`config.mk`:
```
export PLATFORM = asap7
export DESIGN_NAME = systolic_sequencer
export DESIGN_NICKNAME = d
export VERILOG_FILES = /design/src/rtl/systolic_sequencer.sv
export SDC_FILE = /design/constraint.sdc
export NUM_CORES = 1
export LEC_CHECK = 0
export ABC_AREA = 1
export ABC_CLOCK_PERIOD_IN_PS = 380
export BUFFER_PORTS_ARGS = -buffer_cell BUFx2_ASAP7_75t_R
export CORE_AREA = 2 2 26.2 26.4
export CORNER = TC
export DETAILED_ROUTE_END_ITERATION = 7
export DIE_AREA = 0 0 28.2 28.4
export GPL_ROUTABILITY_DRIVEN = 0
export SLEW_MARGIN = 10
export SYNTH_ARGS = -nofsm -noshare
export SYNTH_HDL_FRONTEND = slang
export SYNTH_SLANG_ARGS = --single-unit
```
`constraint.sdc`:
```
# times in ps, capacitances in fF
create_clock -name clk -period 380 [get_ports clk]
set_clock_uncertainty 15 [all_clocks]
set_input_delay 19 -clock clk [delete_from_list [all_inputs] [get_ports clk]]
set_output_delay 19 -clock clk [all_outputs]
set_load 0.5 [all_outputs]
```
`src/rtl/systolic_sequencer.sv`:
```
// systolic_sequencer: operand tile buffers and wavefront feed sequencer for one NxN output-stationary MAC array
// Ports:
//   clk, rst                                   clock, synchronous active-low reset
//   load_en, load_sel, load_addr, load_data    tile write port (A when load_sel=0, B when 1), row-major address
//   load_ready                                 high while idle; writes are accepted only then
//   start, busy, done                          run request, run in progress, one-cycle completion pulse
//   arr_clear, arr_en                          array accumulator clear and advance/accumulate enable
//   a_lane, b_lane                             skewed west/north edge operands, lane i at [i*DW +: DW]
module systolic_sequencer #(
    parameter int N     = 4,
    parameter int DW    = 16,
    parameter int DRAIN = 2
) (
    input  logic                   clk,
    input  logic                   rst,
    input  logic                   load_en,
    input  logic                   load_sel,
    input  logic [$clog2(N*N)-1:0] load_addr,
    input  logic [DW-1:0]          load_data,
    output logic                   load_ready,
    input  logic                   start,
    output logic                   busy,
    output logic                   done,
    output logic                   arr_clear,
    output logic                   arr_en,
    output logic [N*DW-1:0]        a_lane,
    output logic [N*DW-1:0]        b_lane
);
    localparam int AW   = $clog2(N*N);
    localparam int CMAX = (3*N > DRAIN) ? 3*N : DRAIN + 1;
    localparam int CW   = $clog2(CMAX);
    localparam logic [CW-1:0] LAST_T = CW'(3*N - 3);
    localparam logic [CW-1:0] LAST_D = CW'(DRAIN - 1);

    typedef enum logic [2:0] {S_IDLE, S_CLEAR, S_FEED, S_DRAIN, S_DONE} state_t;

    state_t          state_q;
    logic [CW-1:0]   cnt_q;
    logic [DW-1:0]   a_q [N*N];
    logic [DW-1:0]   b_q [N*N];
    logic            load_ready_q;
    logic            busy_q;
    logic            done_q;
    logic            clear_q;
    logic            en_q;
    logic [N*DW-1:0] a_lane_q;
    logic [N*DW-1:0] b_lane_q;
    logic [N*DW-1:0] a_lane_d;
    logic [N*DW-1:0] b_lane_d;
    logic            feed_go;
    logic [CW-1:0]   feed_t;

    // Lanes are registered, so they are decoded from the feed step the array will see next cycle.
    assign feed_go = state_q == S_CLEAR || (state_q == S_FEED && cnt_q != LAST_T);
    assign feed_t  = state_q == S_CLEAR ? '0 : cnt_q + 1'b1;

    // Lane i carries element k of its row/column at step t = i + k, giving the diagonal wavefront.
    always_comb begin
        a_lane_d = '0;
        b_lane_d = '0;
        for (int i = 0; i < N; i++) begin
            for (int k = 0; k < N; k++) begin
                if (feed_go && feed_t == CW'(i + k)) begin
                    a_lane_d[i*DW +: DW] = a_q[AW'(i*N + k)];
                    b_lane_d[i*DW +: DW] = b_q[AW'(k*N + i)];
                end
            end
        end
    end

    always_ff @(posedge clk) begin
        if (!rst) begin
            state_q      <= S_IDLE;
            cnt_q        <= '0;
            a_q          <= '{default: '0};
            b_q          <= '{default: '0};
            load_ready_q <= 1'b1;
            busy_q       <= 1'b0;
            done_q       <= 1'b0;
            clear_q      <= 1'b0;
            en_q         <= 1'b0;
            a_lane_q     <= '0;
            b_lane_q     <= '0;
        end else begin
            a_lane_q <= a_lane_d;
            b_lane_q <= b_lane_d;
            case (state_q)
                S_IDLE: begin
                    if (load_en && !load_sel) a_q[load_addr] <= load_data;
                    if (load_en && load_sel) b_q[load_addr] <= load_data;
                    if (start) begin
                        state_q      <= S_CLEAR;
                        busy_q       <= 1'b1;
                        load_ready_q <= 1'b0;
                        clear_q      <= 1'b1;
                    end
                end
                S_CLEAR: begin
                    state_q <= S_FEED;
                    cnt_q   <= '0;
                    clear_q <= 1'b0;
                    en_q    <= 1'b1;
                end
                S_FEED: begin
                    state_q <= cnt_q == LAST_T ? S_DRAIN : S_FEED;
                    cnt_q   <= cnt_q == LAST_T ? '0 : cnt_q + 1'b1;
                end
                S_DRAIN: begin
                    state_q <= cnt_q == LAST_D ? S_DONE : S_DRAIN;
                    cnt_q   <= cnt_q == LAST_D ? '0 : cnt_q + 1'b1;
                    en_q    <= cnt_q != LAST_D;
                    done_q  <= cnt_q == LAST_D;
                end
                S_DONE: begin
                    state_q      <= S_IDLE;
                    done_q       <= 1'b0;
                    busy_q       <= 1'b0;
                    load_ready_q <= 1'b1;
                end
                default: state_q <= S_IDLE;
            endcase
        end
    end

    assign load_ready = load_ready_q;
    assign busy       = busy_q;
    assign done       = done_q;
    assign arr_clear  = clear_q;
    assign arr_en     = en_q;
    assign a_lane     = a_lane_q;
    assign b_lane     = b_lane_q;
endmodule

```
# Word-level counts from Yosys, hierarchy flattened
# Index checks and enable logic that the tools add are counted.
[totals]
ff_bits = 652
word_cells = 135
[classes]
add_sub_neg = 1
magnitude_cmp = 2
n_eq_ne = 15
n_mux = 51
bitwise = 1
n_reduce_logical = 24
[ops]
columns = ["op", "count"]
rows = [
  ["$mux W16", 33],
  ["$bwmux W256", 2],
  ["$demux W16 S4", 1],
  ["$eq A4 B3 Y1 const B", 3],
  ["$mux W4", 3],
  ["$pmux W3 S4", 1],
  ["$pmux W4 S3", 1],
  ["$logic_and A1 B1 Y1", 11],
  ["$pmux W1 S2", 5],
  ["$eq A4 B1 Y1 const B", 2],
  ["$eq A4 B2 Y1 const B", 2],
  ["$reduce_and A2 Y1", 4],
  ["$reduce_bool A2 Y1", 4],
  ["$eq A3 B2 Y1 const B", 2],
  ["$mux W3", 2],
  ["$ge A5 B5 Y1 const B", 1],
  ["$lt A5 B1 Y1 const B", 1],
  ["$not A4 Y5", 1],
  ["$add A4 B1 Y4 const B", 1],
  ["$eq A4 B4 Y1 const B", 1],
  ["$logic_not A4 Y1", 1],
  ["$ne A4 B1 Y1 const B", 1],
  ["$ne A4 B4 Y1 const B", 1],
  ["$eq A3 B1 Y1 const B", 1],
  ["7 further kinds", 9],
]

# Logic depth before layout (Yosys ltp)
# Gate-level depths: netlist of the first run.
[logic_depth]
depth_word = 8
ltp_mapped = 11
ltp_nobuf = 9

# Worst setup path before layout of the first run
# OpenSTA, ideal clock, no wires.
[synth_path]
path_kind = "register -> register"
startpoint = "register state_q[0]"
endpoint = "register b_q[178] (netlist name)"
setup_ps = 18.4
arrival_ps = 286.6
setup_slack_ps = 60.1
stages_incl_launch_ff = 9
n_path_buf = 2
cell_sequence = "DFFHQNx1 -> NAND2x1 -> NOR2x1 -> AND3x1 -> BUFx2 -> NAND2x1 -> BUFx2 -> AOI21x1 -> OA21x2"
[synth_between]
elab_chain_cells = 2
[synth_rtl]
columns = ["element", "line", "rtl"]
rows = [
  ["from (decl)", "37", "state_t state_q;"],
  ["from (signal assigned)", "105", "state_q <= cnt_q == LAST_T ? S_DRAIN : S_FEED;"],
  ["from (signal assigned)", "109", "state_q <= cnt_q == LAST_D ? S_DONE : S_DRAIN;"],
  ["$logic_not A3 Y1", "87", "case (state_q)"],
  ["$reduce_and A2 Y1 (no line)", "n/a", ""],
  ["to (signal, indexed assignment)", "90", "if (load_en && load_sel) b_q[load_addr] <= load_data;"],
  ["to (decl)", "40", "logic [DW-1:0] b_q [N*N];"],
]
# Every way passes these cells.
# A chain may end at the register's enable or synchronous reset.

# Final worst setup path of the first run
[layout_path]
startpoint = "register cnt_q[0]"
endpoint = "register a_lane_q[3], in the netlist a_lane[3]"
[layout_between]
elab_chain_cells = 8
[layout_rtl]
columns = ["element", "line", "rtl"]
rows = [
  ["from (decl)", "38", "logic [CW-1:0] cnt_q;"],
  ["from (signal assigned)", "106", "cnt_q <= cnt_q == LAST_T ? '0 : cnt_q + 1'b1;"],
  ["from (signal assigned)", "110", "cnt_q <= cnt_q == LAST_D ? '0 : cnt_q + 1'b1;"],
  ["$add A4 B1 Y4 / $ne A4 B4 Y1 (equally long branches)", "55, 54", ""],
  ["$mux W4 / $logic_and A1 B1 Y1 (equally long branches)", "55, 54", ""],
  ["$logic_not A4 Y1 / $logic_or A1 B1 Y1 (equally long branches)", "63, 54", ""],
  ["$logic_and A1 B1 Y1", "63", "if (feed_go && feed_t == CW'(i + k)) begin"],
  ["$mux W16 (3 in series)", "63", ""],
  ["$mux W16 *", "63", ""],
  ["to (signal assigned)", "85", "a_lane_q <= a_lane_d;"],
  ["to (decl)", "46", "logic [N*DW-1:0] a_lane_q;"],
]
# Mark *: on every way between the ends. The rest lies on a longest branch, timed or not.

==> key figures, run 1 <==
Global route
  – Global-route M2 utilization: 17.3%
  – Number of global-route vias before repair: 12,800
  – Sum of overflow across all layers after global routing: 0
  – Global-route M3 utilization: 14.3%
  – Global-route wire length before repair: 7.35 mm
  – M4 capacity usage during global routing: 1.51%
  – Tot GR Track Use: 7.12%
  – Gr busiest metal: M2
  – Pin count of the biggest net entering global routing: 72

Worst setup path
  – Number of buffers and inverters on the critical path: 1
  – Category of the worst setup path launch point: flip-flop
  – Type of destination of the critical path: flip-flop
  – Worst reg2reg path startpoint: cnt_q[0]$_SDFFE_PN0P_
  – Critical path start-end classification: flip-flop to flip-flop
  – Required time at the worst-slack endpoint: 436 ps
  – Biggest fanout along the worst timing path: 62
  – Launch point of the worst path: cnt_q[0]$_SDFFE_PN0P_
  – Number of cells traversed by the worst register-to-register path: 8
  – Worst reg2reg endpoint: a_lane[3]$_SDFF_PN0_
  – Flop2flop setup slack: 14 ps
  – Critical path's largest stage delay: 73 ps
  – Instance count on the critical path: 8
  – Capture point of the critical path: a_lane[3]$_SDFF_PN0_
  – Crit path cell chain: NOR2x2, XOR2x2, AOI21x1, OAI21x1, BUFx24, NOR2x1, NOR2x1, AOI21x1
  – Cell class contributing the biggest share of worst-path delay: flip-flops
  – Arrival time of data at the critical path endpoint: 422 ps
  – CP max stage cell: DFFHQNx1_ASAP7_75t_R

Clocking
  – CTS tree: built
  – Root buffer cell: BUFx8_ASAP7_75t_R
  – Register clock-pin slew on the reported worst setup and hold paths: 18 ps
  – Num Clock Sinks: 364
  – Clock H-tree levels: 1
  – Clock Tree Buf Depth: 3
  – Source-to-sink clock delay at the later pin of the worst-skew pair: 92 ps
  – Clock buffer count from CTS: 21

Route
  – Remaining antenna violation count: 0
  – Total Routed Length: 4.82 mm
  – Via density per instance: 7.19
  – DRC violations left: 0
  – DR vias: 14,100
  – Post-detailed-route wirelength per cell: 2.45 microns
  – Count of TritonRoute iterations in the first routing pass: 4
  – Detailed router's first-iteration violation count: 248

Power
  – Leakage: 236 nW
  – Pwr per Cell Area: 9020 nW/um^2
  – Highest ir drop seen on vdd: 3.75 mV

Status
  – Status: complete, no violations

Finish
  – Area of the multi-input gates: 106 sq um
  – Sequential cell area: 106 sq um
  – Fill cell total of the finished layout: 2,779
  – Syn-to-layout area delta: 8.74%
  – Net count, final: 1,801
  – Number of antenna repair diodes: 0
  – Share of the core filled with cells: 43.5%
  – Layout cell share with drive strength beyond 1: 29.8%

STA
  – RSZ-0062 raised after global routing: false
  – Worst-Margin Slew: 146 ps
  – Final-report hold violation count: 0
  – # setup viols final: 0
  – Worst hold slack: 0.0124 ps
  – Period utilisation layout: 96.4%
  – Min cycle time layout: 366 ps
  – Final max-slew violation count: 0
  – Relative slew slack: 54.4%
  – Max Freq: 2.73 GHz
  – Total negative slack: 0 ps

Die
  – Die span in y: 28.4 microns
  – I/O pin count: 158
  – Die Span X: 28.2 microns
  – Placement Rows: 89
  – Die area: 801 sq um
  – Initial Util: 40.0%
  – Core area: 580 sq um

Logic synthesis
  – Number of different library cells in the post-synthesis netlist: 28
  – Number of warnings reported in the yosys synthesis log: 1
  – Post-synthesis async set-or-reset flop share: 0%
  – Gate count of the mapped netlist: 1,690
  – Post-synth design cell area: 232 sq um
  – Most repeated cell in the gate-level netlist after synthesis: DFFHQNx1_ASAP7_75t_R
  – Proportion of netlist area held by the largest area contributor: 45.8%
  – Portion of the post-synthesis area used by sequential elements: 45.8%
  – Syn_area_per_cell: 0.137 sq um
  – Biggest area consumer among synthesized cells: DFFHQNx1_ASAP7_75t_R
  – Post-synth top flop: DFFHQNx1_ASAP7_75t_R
  – Area contributors post-synth: DFFHQNx1_ASAP7_75t_R (46%), AOI21x1_ASAP7_75t_R (13%), NOR2x1_ASAP7_75t_R (13%)
  – Synth cell count leaders: DFFHQNx1_ASAP7_75t_R (364), NOR2x1_ASAP7_75t_R (340), OA21x2_ASAP7_75t_R (269)
  – #FFs+latches synth: 364

Placement
  – Detailed placement HPWL: 3.06 mm
  – PortBufs: 125

Min path
  – HP Class: input port to flip-flop
  – Number of instances on the worst hold path: 5

Job
  – Max-cap check violation count: 0
power breakdown:
part	internal, mW	switching (mW)	total, mW
sequential	1.16	0.0132	1.18
clock	0.501	0.399	0.900
combinational	0.0568	0.143	0.200
total	1.72	0.555	2.28
cells in the final DEF, fill, tap and decap left out, types with 3 or more instances in the layout:
cell type	instances
OA21x2_ASAP7_75t_R	269
BUFx10_ASAP7_75t_R	4
DFFHQNx1_ASAP7_75t_R	363
BUFx16f_ASAP7_75t_R	18
NAND2x1_ASAP7_75t_R	27
OAI21x1_ASAP7_75t_R	4
AND3x1_ASAP7_75t_R	16
INVx1_ASAP7_75t_R	137
AOI211x1_ASAP7_75t_R	52
AND2x2_ASAP7_75t_R	6
BUFx4f_ASAP7_75t_R	5
BUFx3_ASAP7_75t_R	13
TIELOx1_ASAP7_75t_R	32
AOI21x1_ASAP7_75t_R	257
AO21x1_ASAP7_75t_R	6
BUFx24_ASAP7_75t_R	5
NOR2x1_ASAP7_75t_R	340
BUFx6f_ASAP7_75t_R	23
BUFx2_ASAP7_75t_R	173
OR3x1_ASAP7_75t_R	3
NOR3x1_ASAP7_75t_R	15
BUFx8_ASAP7_75t_R	3
cell type report:
type                            count  share of cell area (%)
Clock buffer                       33                    3.56
Clock inverter                      2                   0.179
Inverter                          140                    2.46
Multi-Input combinational cell   1006                    41.9
Sequential cell                   364                    42.1
Tap cell                          178                    2.06
Tie cell                           32                   0.555
Timing Repair Buffer              211                    7.14
registers in the layout, summed over array words and instances, names as in the netlist:
name / cells
a_q: 128
b_q: 128
b_lane: 64
a_lane: 32
cnt_q: 4
state_q: 3
arr_clear: 1
arr_en: 1
busy: 1
done: 1
load_ready: 1
cells by family after synthesis:
kind of cell,share of synthesized area [%]
buffers and inverters,8.60
AO/OA/AOI/OAI,29.3
other,0.0189
AND/OR/NAND/NOR,16.2
flip-flops,45.8
XOR/XNOR,0.0692
routing by layer:
| layer | share of wire [%] | wire length, microns |
|---|---|---|
| M7 | 0 | 0 |
| M6 | 0 | 0 |
| M5 | 2.9 | 138 |
| M4 | 7.9 | 381 |
| M3 | 47 | 2270 |
| M2 | 42 | 2030 |
through the flow:
stage               power [mW]  worst slack [ps]  cell area [sq um]  std cells
floorplan                 1.38              60.1                233       1721
global placement          1.41              36.6                239       1885
detailed placement        1.41              32.9                239       1885
CTS                       2.29              16.4                252       1966
global route              2.33              4.45                252       1966
finish                    2.28              13.8                252       1966
how the worst min path moves through the flow:
stage	start	endpoint	slack, ps
2_1_floorplan	load_data[15]	b_q[207]$_SDFFE_PN0P_	12
3_3_place_gp	rst	b_lane[25]$_SDFF_PN0_	38
3_5_place_dp	rst	b_lane[25]$_SDFF_PN0_	37
4_1_cts	load_data[10]	b_q[186]$_SDFFE_PN0P_	0.2
5_1_grt	load_data[15]	b_q[223]$_SDFFE_PN0P_	0.5
6_report	load_data[11]	b_q[139]$_SDFFE_PN0P_	0.01
worst reg2reg max path: cells and delay by family (launching register included):
family	cells	stage delay, ps
compound gates	3	72
xor+xnor	1	42
buf+inv	1	41
flops	1	73
simple gates	3	102
timing repair:
| item | in CTS | in global routing |
|---|---|---|
| setup buffers | 0 | 0 |
| endpoints found under the setup margin | 0 | 3 |
| hold buffers | 46 | 0 |
| gates resized for setup | 0 | 1 |
| hold endpoints to repair | 324 | 0 |
Note: power is estimated with default switching activity, not from simulation.
==> run 2, diff against run 1 <==
--- a/config.mk
+++ b/config.mk
@@ -5,13 +5,12 @@
 export SDC_FILE = /design/constraint.sdc
 export NUM_CORES = 1
 export LEC_CHECK = 0
-export ABC_AREA = 1
 export ABC_CLOCK_PERIOD_IN_PS = 380
 export BUFFER_PORTS_ARGS = -buffer_cell BUFx2_ASAP7_75t_R
-export CORE_AREA = 2 2 26.2 26.4
+export CORE_AREA = 2 2 25.3 25.5
 export CORNER = TC
 export DETAILED_ROUTE_END_ITERATION = 7
-export DIE_AREA = 0 0 28.2 28.4
+export DIE_AREA = 0 0 27.3 27.5
 export GPL_ROUTABILITY_DRIVEN = 0
 export SLEW_MARGIN = 10
 export SYNTH_ARGS = -nofsm -noshare
==> run 2 against run 1 <==
Final area decreased by 7.3%. Core utilization is 0.12 points lower. Via count shrank 1.4%. Routed wire length shrank 1.9%. Synthesized cell count is 12% lower. First-iteration DRC count is 71% higher. Clock power is 2% lower. Clock-buffer cell count is 1 higher. Critical path depth down 2. Critical path type unchanged.
==> key figures, run 2 <==
Status
  – Status: complete, no violations

Global route
  – Tot GR Track Use: 7.29% (+0.16 points)
  – Sum of overflow across all layers after global routing: 0 (unchanged)
  – Number of global-route vias before repair: 12,200 (-4.4%)
  – Global-route wire length before repair: 7.08 mm (-3.7%)
  – Pin count of the biggest net entering global routing: 98 (+36%)

STA
  – Relative slew slack: 35.5% (-19 points)
  – Final-report hold violation count: 0 (unchanged)
  – Max Freq: 2.80 GHz (+2.4%)
  – Period utilisation layout: 94.1% (-2.3 points)
  – Worst-Margin Slew: 206 ps (+60.5 ps)
  – RSZ-0062 raised after global routing: false
  – Final max-slew violation count: 0 (unchanged)
  – Total negative slack: 0 ps (unchanged)
  – Min cycle time layout: 357 ps (-8.76 ps)
  – # setup viols final: 0 (unchanged)

Logic synthesis
  – Synthesized-area fraction occupied by adder cells: 0% (unchanged)
  – Synth cell count leaders: DFFHQNx1_ASAP7_75t_R (364), NAND2x1_ASAP7_75t_R (270), OA211x2_ASAP7_75t_R (261)
  – #FFs+latches synth: 364 (unchanged)
  – Proportion of netlist area held by the largest area contributor: 49.4% (+3.6 points)
  – Number of warnings reported in the yosys synthesis log: 1 (unchanged)
  – Syn_area_per_cell: 0.144 sq um (+5.0%)
  – Gate count of the mapped netlist: 1,491 (-12%)
  – Most repeated cell in the gate-level netlist after synthesis: DFFHQNx1_ASAP7_75t_R
  – Main combinational cell family by area after synthesis: compound AO/OA/AOI/OAI gates
  – Post-synthesis xor/xnor area fraction: 0% (-0.069 points)
  – Portion of the post-synthesis area used by sequential elements: 49.4% (+3.6 points)
  – Number of different library cells in the post-synthesis netlist: 33 (+18%)
  – Simple-gate share of the synthesized area: 17.7% (+1.4 points)
  – Area contributors post-synth: DFFHQNx1_ASAP7_75t_R (49%), OA211x2_ASAP7_75t_R (14%), NAND2x1_ASAP7_75t_R (11%)
  – Share of the synthesized area in compound gates (AO/OA/AOI/OAI): 24.3% (-5.0 points)
  – Post-synth top flop: DFFHQNx1_ASAP7_75t_R
  – Post-synthesis async set-or-reset flop share: 0% (unchanged)
  – Post-synth design cell area: 215 sq um (-7.3%)
  – Biggest area consumer among synthesized cells: DFFHQNx1_ASAP7_75t_R

Finish
  – Net count, final: 1,605 (-11%)
  – Area of the multi-input gates: 90.2 sq um (-15%)
  – Syn-to-layout area delta: 8.78% (about the same)
  – Fill cell total of the finished layout: 2,466 (-11%)
  – Most used cells in the layout excluding fill and tap cells: DFFHQNx1_ASAP7_75t_R (364), NAND2x1_ASAP7_75t_R (270), OA211x2_ASAP7_75t_R (261), BUFx2_ASAP7_75t_R (171), INVx1_ASAP7_75t_R (114)
  – Share of the core filled with cells: 43.3% (-0.12 points)
  – Number of antenna repair diodes: 0 (unchanged)
  – Layout cell share with drive strength beyond 1: 39.0% (+9.1 points)
  – Commonest non-fill, non-tap cell in the layout: DFFHQNx1_ASAP7_75t_R
  – Non-Filler Instances: 1,766 (-10%)
  – Sequential cell area: 106 sq um (about the same)

Worst setup path
  – CP max stage cell: DFFHQNx1_ASAP7_75t_R
  – Type of destination of the critical path: flip-flop
  – Category of the worst setup path launch point: flip-flop
  – Critical path's largest stage delay: 76 ps (+3 ps)
  – Required time at the worst-slack endpoint: 442 ps (+6 ps)
  – Crit path cell chain: INVx1, AND4x1, OR4x1, BUFx6f, OA222x2, AOI211x1
  – Critical path start-end classification: flip-flop to flip-flop
  – Arrival time of data at the critical path endpoint: 419 ps (-3 ps)
  – Biggest fanout along the worst timing path: 33 (-47%)

Power
  – Total Power Consumption: 2.20 mW (-3.4%)
  – Leakage: 223 nW (-5.2%)
  – Highest ir drop seen on vdd: 4.38 mV (+17%)
  – Pwr per Cell Area: 9410 nW/um^2 (+4.2%)

Clocking
  – Clock buffer count from CTS: 20 (-4.8%)
  – Root buffer cell: BUFx8_ASAP7_75t_R
  – Register clock-pin slew on the reported worst setup and hold paths: 18 ps (about the same)
  – Num Clock Sinks: 364 (unchanged)
  – Post-CTS setup-driven buffer insertion count: 0 (unchanged)
  – Source-to-sink clock delay at the later pin of the worst-skew pair: 95 ps (+2 ps)
  – Clock Tree Buf Depth: 3 (unchanged)
  – CTS tree: built
  – Clock H-tree levels: 1 (unchanged)

Die
  – I/O pin count: 158 (unchanged)
  – Core area: 539 sq um (-7.0%)
  – Initial Util: 39.8% (-0.13 points)
  – Die Span X: 27.3 microns (-3.2%)
  – Die span in y: 27.5 microns (-3.2%)
  – Placement Rows: 86 (-3.4%)
  – Die area: 751 sq um (-6.3%)

Route
  – Remaining antenna violation count: 0 (unchanged)
  – Total Routed Length: 4.73 mm (-1.9%)
  – Via density per instance: 7.89 (+9.8%)
  – DRC violations left: 0 (unchanged)
  – DR vias: 13,900 (-1.4%)
  – Post-detailed-route wirelength per cell: 2.68 microns (+9.2%)
  – Count of TritonRoute iterations in the first routing pass: 4 (unchanged)
  – Detailed router's first-iteration violation count: 424 (+71%)

Placement
  – Detailed placement HPWL: 2.85 mm (-6.6%)
  – PortBufs: 125 (unchanged)
  – Post-Place Cells: 1,685 (-11%)

Min path
  – HP Class: input port to flip-flop

Job
  – Max-cap check violation count: 0 (unchanged)
run 2: final cells by class:
class / instances / area share [%]
Sequential cell: 364 / 45.4
Multi-Input combinational cell: 839 / 38.6
Timing Repair Buffer: 209 / 7.21
Clock buffer: 34 / 3.83
Tap cell: 172 / 2.15
Inverter: 114 / 2.13
Tie cell: 32 / 0.599
Clock inverter: 2 / 0.0624
run 2: per-stage QoR:
| stage | setup WS, ps | instance area (sq um) | hold slack [ps] |
|---|---|---|---|
| 3_5_place_dp | 38.8 | 221 | 42.4 |
| 5_1_grt | 14.9 | 234 | 3.46 |
| 3_3_place_gp | 40.3 | 221 | 42.8 |
| 2_1_floorplan | 72.7 | 216 | 23.4 |
| 6_report | 22.5 | 234 | 3.27 |
| 4_1_cts | 29.3 | 234 | 1.51 |
run 2: final timing paths:
path | start | to | cells past startpoint | slack [ps]
hold / removal | load_data[4] | b_q[132]$_SDFFE_PN0P_ | 4 | 3
setup / recovery | cnt_q[0]$_SDFFE_PN0P_ | a_lane[19]$_SDFF_PN0_ | 6 | 23
setup reg to reg | cnt_q[0]$_SDFFE_PN0P_ | a_lane[19]$_SDFF_PN0_ | 6 | 23
hold reg to reg | load_ready$_SDFFE_PN1P_ | load_ready$_SDFFE_PN1P_ | 1 | 42
run 2: cell families (layout without fill, tap and decap cells):
| group | after synthesis | in the layout |
|---|---|---|
| other | 1 | 32 |
| DFF | 364 | 364 |
| buffers and inverters | 287 | 359 |
| and+or+nand+nor | 428 | 428 |
| AOI/OAI and AO/OA | 411 | 411 |
run 2: power by group:
group | total [mW] | leakage, nW | switching [mW] | internal (mW)
clock | 0.885 | 14.0 | 0.391 | 0.494
combinational | 0.147 | 130 | 0.0972 | 0.0492
sequential | 1.17 | 79.7 | 0.0113 | 1.16
total | 2.20 | 223 | 0.499 | 1.70
run 2: critical path: cells and delay by family, from the launching register on:
kind	cells	cell delay (ps)
buffers and inverters	2	93
flip-flops	1	76
AND/OR/NAND/NOR	2	78
AO/OA/AOI/OAI	2	70
run 2: repair_timing:
action | 4_1_cts | 5_1_grt
endpoints found under the hold margin | 270 | 0
hold buffers | 45 | 0
gates resized for setup | 0 | 0
run 2: layer usage:
metal  track usage [%]  routed length [microns]
M7                   0                        0
M6                   0                        0
M5                1.52                      142
M4                1.57                      427
M3                14.3                     2230
M2                18.1                     1930
==> run 3, diff against run 2 <==
--- a/config.mk
+++ b/config.mk
@@ -7,10 +7,10 @@
 export LEC_CHECK = 0
 export ABC_CLOCK_PERIOD_IN_PS = 380
 export BUFFER_PORTS_ARGS = -buffer_cell BUFx2_ASAP7_75t_R
-export CORE_AREA = 2 2 25.3 25.5
+export CORE_AREA = 1 1 24.3 24.5
 export CORNER = TC
 export DETAILED_ROUTE_END_ITERATION = 7
-export DIE_AREA = 0 0 27.3 27.5
+export DIE_AREA = 0 0 25.3 25.5
 export GPL_ROUTABILITY_DRIVEN = 0
 export SLEW_MARGIN = 10
 export SYNTH_ARGS = -nofsm -noshare
==> run 3 against run 2 <==
Critical path depth unchanged. Final cell count increased by 0.45%. Routed wire length decreased by 1.4%. Combinational power increased by 3%. Highest routed layer unchanged. Die area decreased by 14%. Clock-buffer cell count decreased by 4. Core utilization decreased by 0.14 points. Register-to-register slack improved by 5 ps. Global-route usage increased by 1.2 points. Fmax increased by 1.5%. Largest cell class unchanged. Largest power group unchanged. Worst hold slack improved by 4.3 ps.
==> key figures, run 3 (synthesis gave the netlist of run 2 again) <==
Global route
  – Global-route wire length before repair: 7.00 mm (-1.1%)
  – Tot GR Track Use: 8.46% (+1.2 points)
  – Pin count of the biggest net entering global routing: 139 (+42%)
  – Sum of overflow across all layers after global routing: 0 (unchanged)
  – Number of global-route vias before repair: 12,300 (+0.77%)
  – Global-route M2 utilization: 21.0% (+2.9 points)
  – Global-route M3 utilization: 16.8% (+2.5 points)
  – M4 capacity usage during global routing: 1.93% (+0.36 points)
  – Gr busiest metal: M2

Route
  – Via density per instance: 7.83 (-0.82%)
  – Count of TritonRoute iterations in the first routing pass: 4 (unchanged)
  – DRC violations left: 0 (unchanged)
  – M3 Routed Length: 2.21 mm (-0.94%)
  – Post-detailed-route wirelength per cell: 2.63 microns (-1.8%)
  – Total M4 wirelength after detailed routing: 366 microns (-14%)
  – Detailed router's first-iteration violation count: 372 (-12%)
  – Total Routed Length: 4.66 mm (-1.4%)
  – Routed M2 length: 1.98 mm (+2.4%)
  – Remaining antenna violation count: 0 (unchanged)
  – DR vias: 13,900 (-0.37%)

Min path
  – HP Class: input port to flip-flop

Clocking
  – Source-to-sink clock delay at the later pin of the worst-skew pair: 90 ps (-5 ps)
  – Clock H-tree levels: 1 (unchanged)
  – Clock Tree Buf Depth: 3 (unchanged)
  – Register clock-pin slew on the reported worst setup and hold paths: 17 ps (about the same)
  – Clock buffer count from CTS: 20 (unchanged)
  – Num Clock Sinks: 364 (unchanged)
  – Number of gates given a new drive strength after cts: 0 (unchanged)
  – CTS tree: built
  – Post-CTS setup-driven buffer insertion count: 0 (unchanged)
  – Root buffer cell: BUFx8_ASAP7_75t_R
  – Number of hold buffers added after cts: 53 (+18%)

STA
  – Total negative slack: 0 ps (unchanged)
  – RSZ-0062 raised after global routing: false
  – Relative slew slack: 22.1% (-13 points)
  – Worst hold slack: 7.53 ps (+4.26 ps)
  – # setup viols final: 0 (unchanged)
  – Worst-Margin Slew: 249 ps (+42.9 ps)
  – Final-report hold violation count: 0 (unchanged)
  – Worst Slack Setup Final: 27.8 ps (+5.29 ps)
  – Period utilisation layout: 92.7% (-1.4 points)
  – Final max-slew violation count: 0 (unchanged)
  – Max Freq: 2.84 GHz (+1.5%)
  – Min cycle time layout: 352 ps (-5.29 ps)

Placement
  – Total placed instance area: 222 sq um (about the same)
  – PortBufs: 125 (unchanged)
  – Detailed placement HPWL: 2.70 mm (-5.5%)
  – Post-Place Cells: 1,686 (+0.059%)
  – Worst setup slack after placement: 34.4 ps (-4.38 ps)

Worst setup path
  – Required time at the worst-slack endpoint: 437 ps (-4 ps)
  – Category of the worst setup path launch point: flip-flop
  – Biggest fanout along the worst timing path: 26 (-21%)
  – Type of destination of the critical path: flip-flop
  – Critical path start-end classification: flip-flop to flip-flop
  – Arrival time of data at the critical path endpoint: 410 ps (-10 ps)

Die
  – Initial Util: 39.8% (-0.092 points)
  – Die Span X: 25.3 microns (-7.3%)
  – Die span in y: 25.5 microns (-7.3%)
  – I/O pin count: 158 (unchanged)
  – Die area: 645 sq um (-14%)
  – Placement Rows: 86 (unchanged)
  – Core area: 540 sq um (+0.23%)

Power
  – Total Power Consumption: 2.14 mW (-2.9%)
  – Highest ir drop seen on vdd: 3.75 mV (-14%)
  – Seq pwr share: 54.7% (+1.6 points)
  – Combinational power share: 7.1% (+0.4 points)
  – Pint: 1.64 mW (-3.7%)
  – Pwr per Cell Area: 9140 nW/um^2 (-2.8%)
  – Net Sw Power: 0.499 mW (about the same)
  – Leakage: 223 nW (-0.33%)
  – Proportion of total power due to net switching: 23.4% (+0.65 points)
  – Relative contribution of the clock network to total power: 38.2% (-2.0 points)

Finish
  – Area of the multi-input gates: 90.2 sq um (unchanged)
  – Syn-to-layout area delta: 8.69% (about the same)
  – Sequential cell area: 106 sq um (unchanged)
  – Share of the core filled with cells: 43.2% (-0.14 points)
  – Net count, final: 1,614 (+0.56%)
  – Most used cells in the layout excluding fill and tap cells: DFFHQNx1_ASAP7_75t_R (364), NAND2x1_ASAP7_75t_R (270), OA211x2_ASAP7_75t_R (261), BUFx2_ASAP7_75t_R (179), INVx1_ASAP7_75t_R (114)
  – Fill cell total of the finished layout: 2,530 (+2.6%)
  – Number of antenna repair diodes: 0 (unchanged)
  – Layout cell share with drive strength beyond 1: 39.3% (+0.30 points)
  – Non-Filler Instances: 1,774 (+0.45%)
  – Commonest non-fill, non-tap cell in the layout: DFFHQNx1_ASAP7_75t_R
  – Design area: 234 sq um (about the same)

Job
  – Max-cap check violation count: 0 (unchanged)

Status
  – Status: complete, no violations
run 3: area by class of cell:
type,instances,area share [%]
inverters,114,2.14
well taps,172,2.15
repair buffers,218,7.55
multi-input cells,839,38.6
clock buffers,30,3.30
flip-flops and latches,364,45.5
clock inverters,5,0.175
tie cells,32,0.599
run 3: final timing paths:
| kind | start | endpoint | slack, ps | cells past startpoint |
|---|---|---|---|---|
| max | state_q[2]$_SDFFE_PN0P_ | b_lane[50]$_SDFF_PN0_ | 28 | 6 |
| min | load_data[1] | b_q[161]$_SDFFE_PN0P_ | 8 | 4 |
| max reg2reg | state_q[2]$_SDFFE_PN0P_ | b_lane[50]$_SDFF_PN0_ | 28 | 6 |
| min reg2reg | load_ready$_SDFFE_PN1P_ | load_ready$_SDFFE_PN1P_ | 43 | 1 |
run 3: power groups by stage:
stage | logic, mW | clock network (mW) | registers (mW)
3_5_place_dp | 0.140 | 0 | 1.21
5_1_grt | 0.159 | 0.855 | 1.16
6_report | 0.151 | 0.816 | 1.17
4_1_cts | 0.151 | 0.826 | 1.17
3_3_place_gp | 0.139 | 0 | 1.21
2_1_floorplan | 0.117 | 0 | 1.21
run 3: critical path, cell delays in order (launching register included):
cell,delay [ps]
DFFHQNx1_ASAP7_75t_R,84
INVx1_ASAP7_75t_R,24
OR3x1_ASAP7_75t_R,42
OR4x1_ASAP7_75t_R,49
BUFx3_ASAP7_75t_R,59
OAI22x1_ASAP7_75t_R,27
AND2x2_ASAP7_75t_R,25
run 3: routing by layer:
layer	share of wire [%]	vias up
M1	-	5273
M2	42	7800
M3	47	700
M4	7.9	117
M5	2.4	0
M6	0	0
M7	0	-
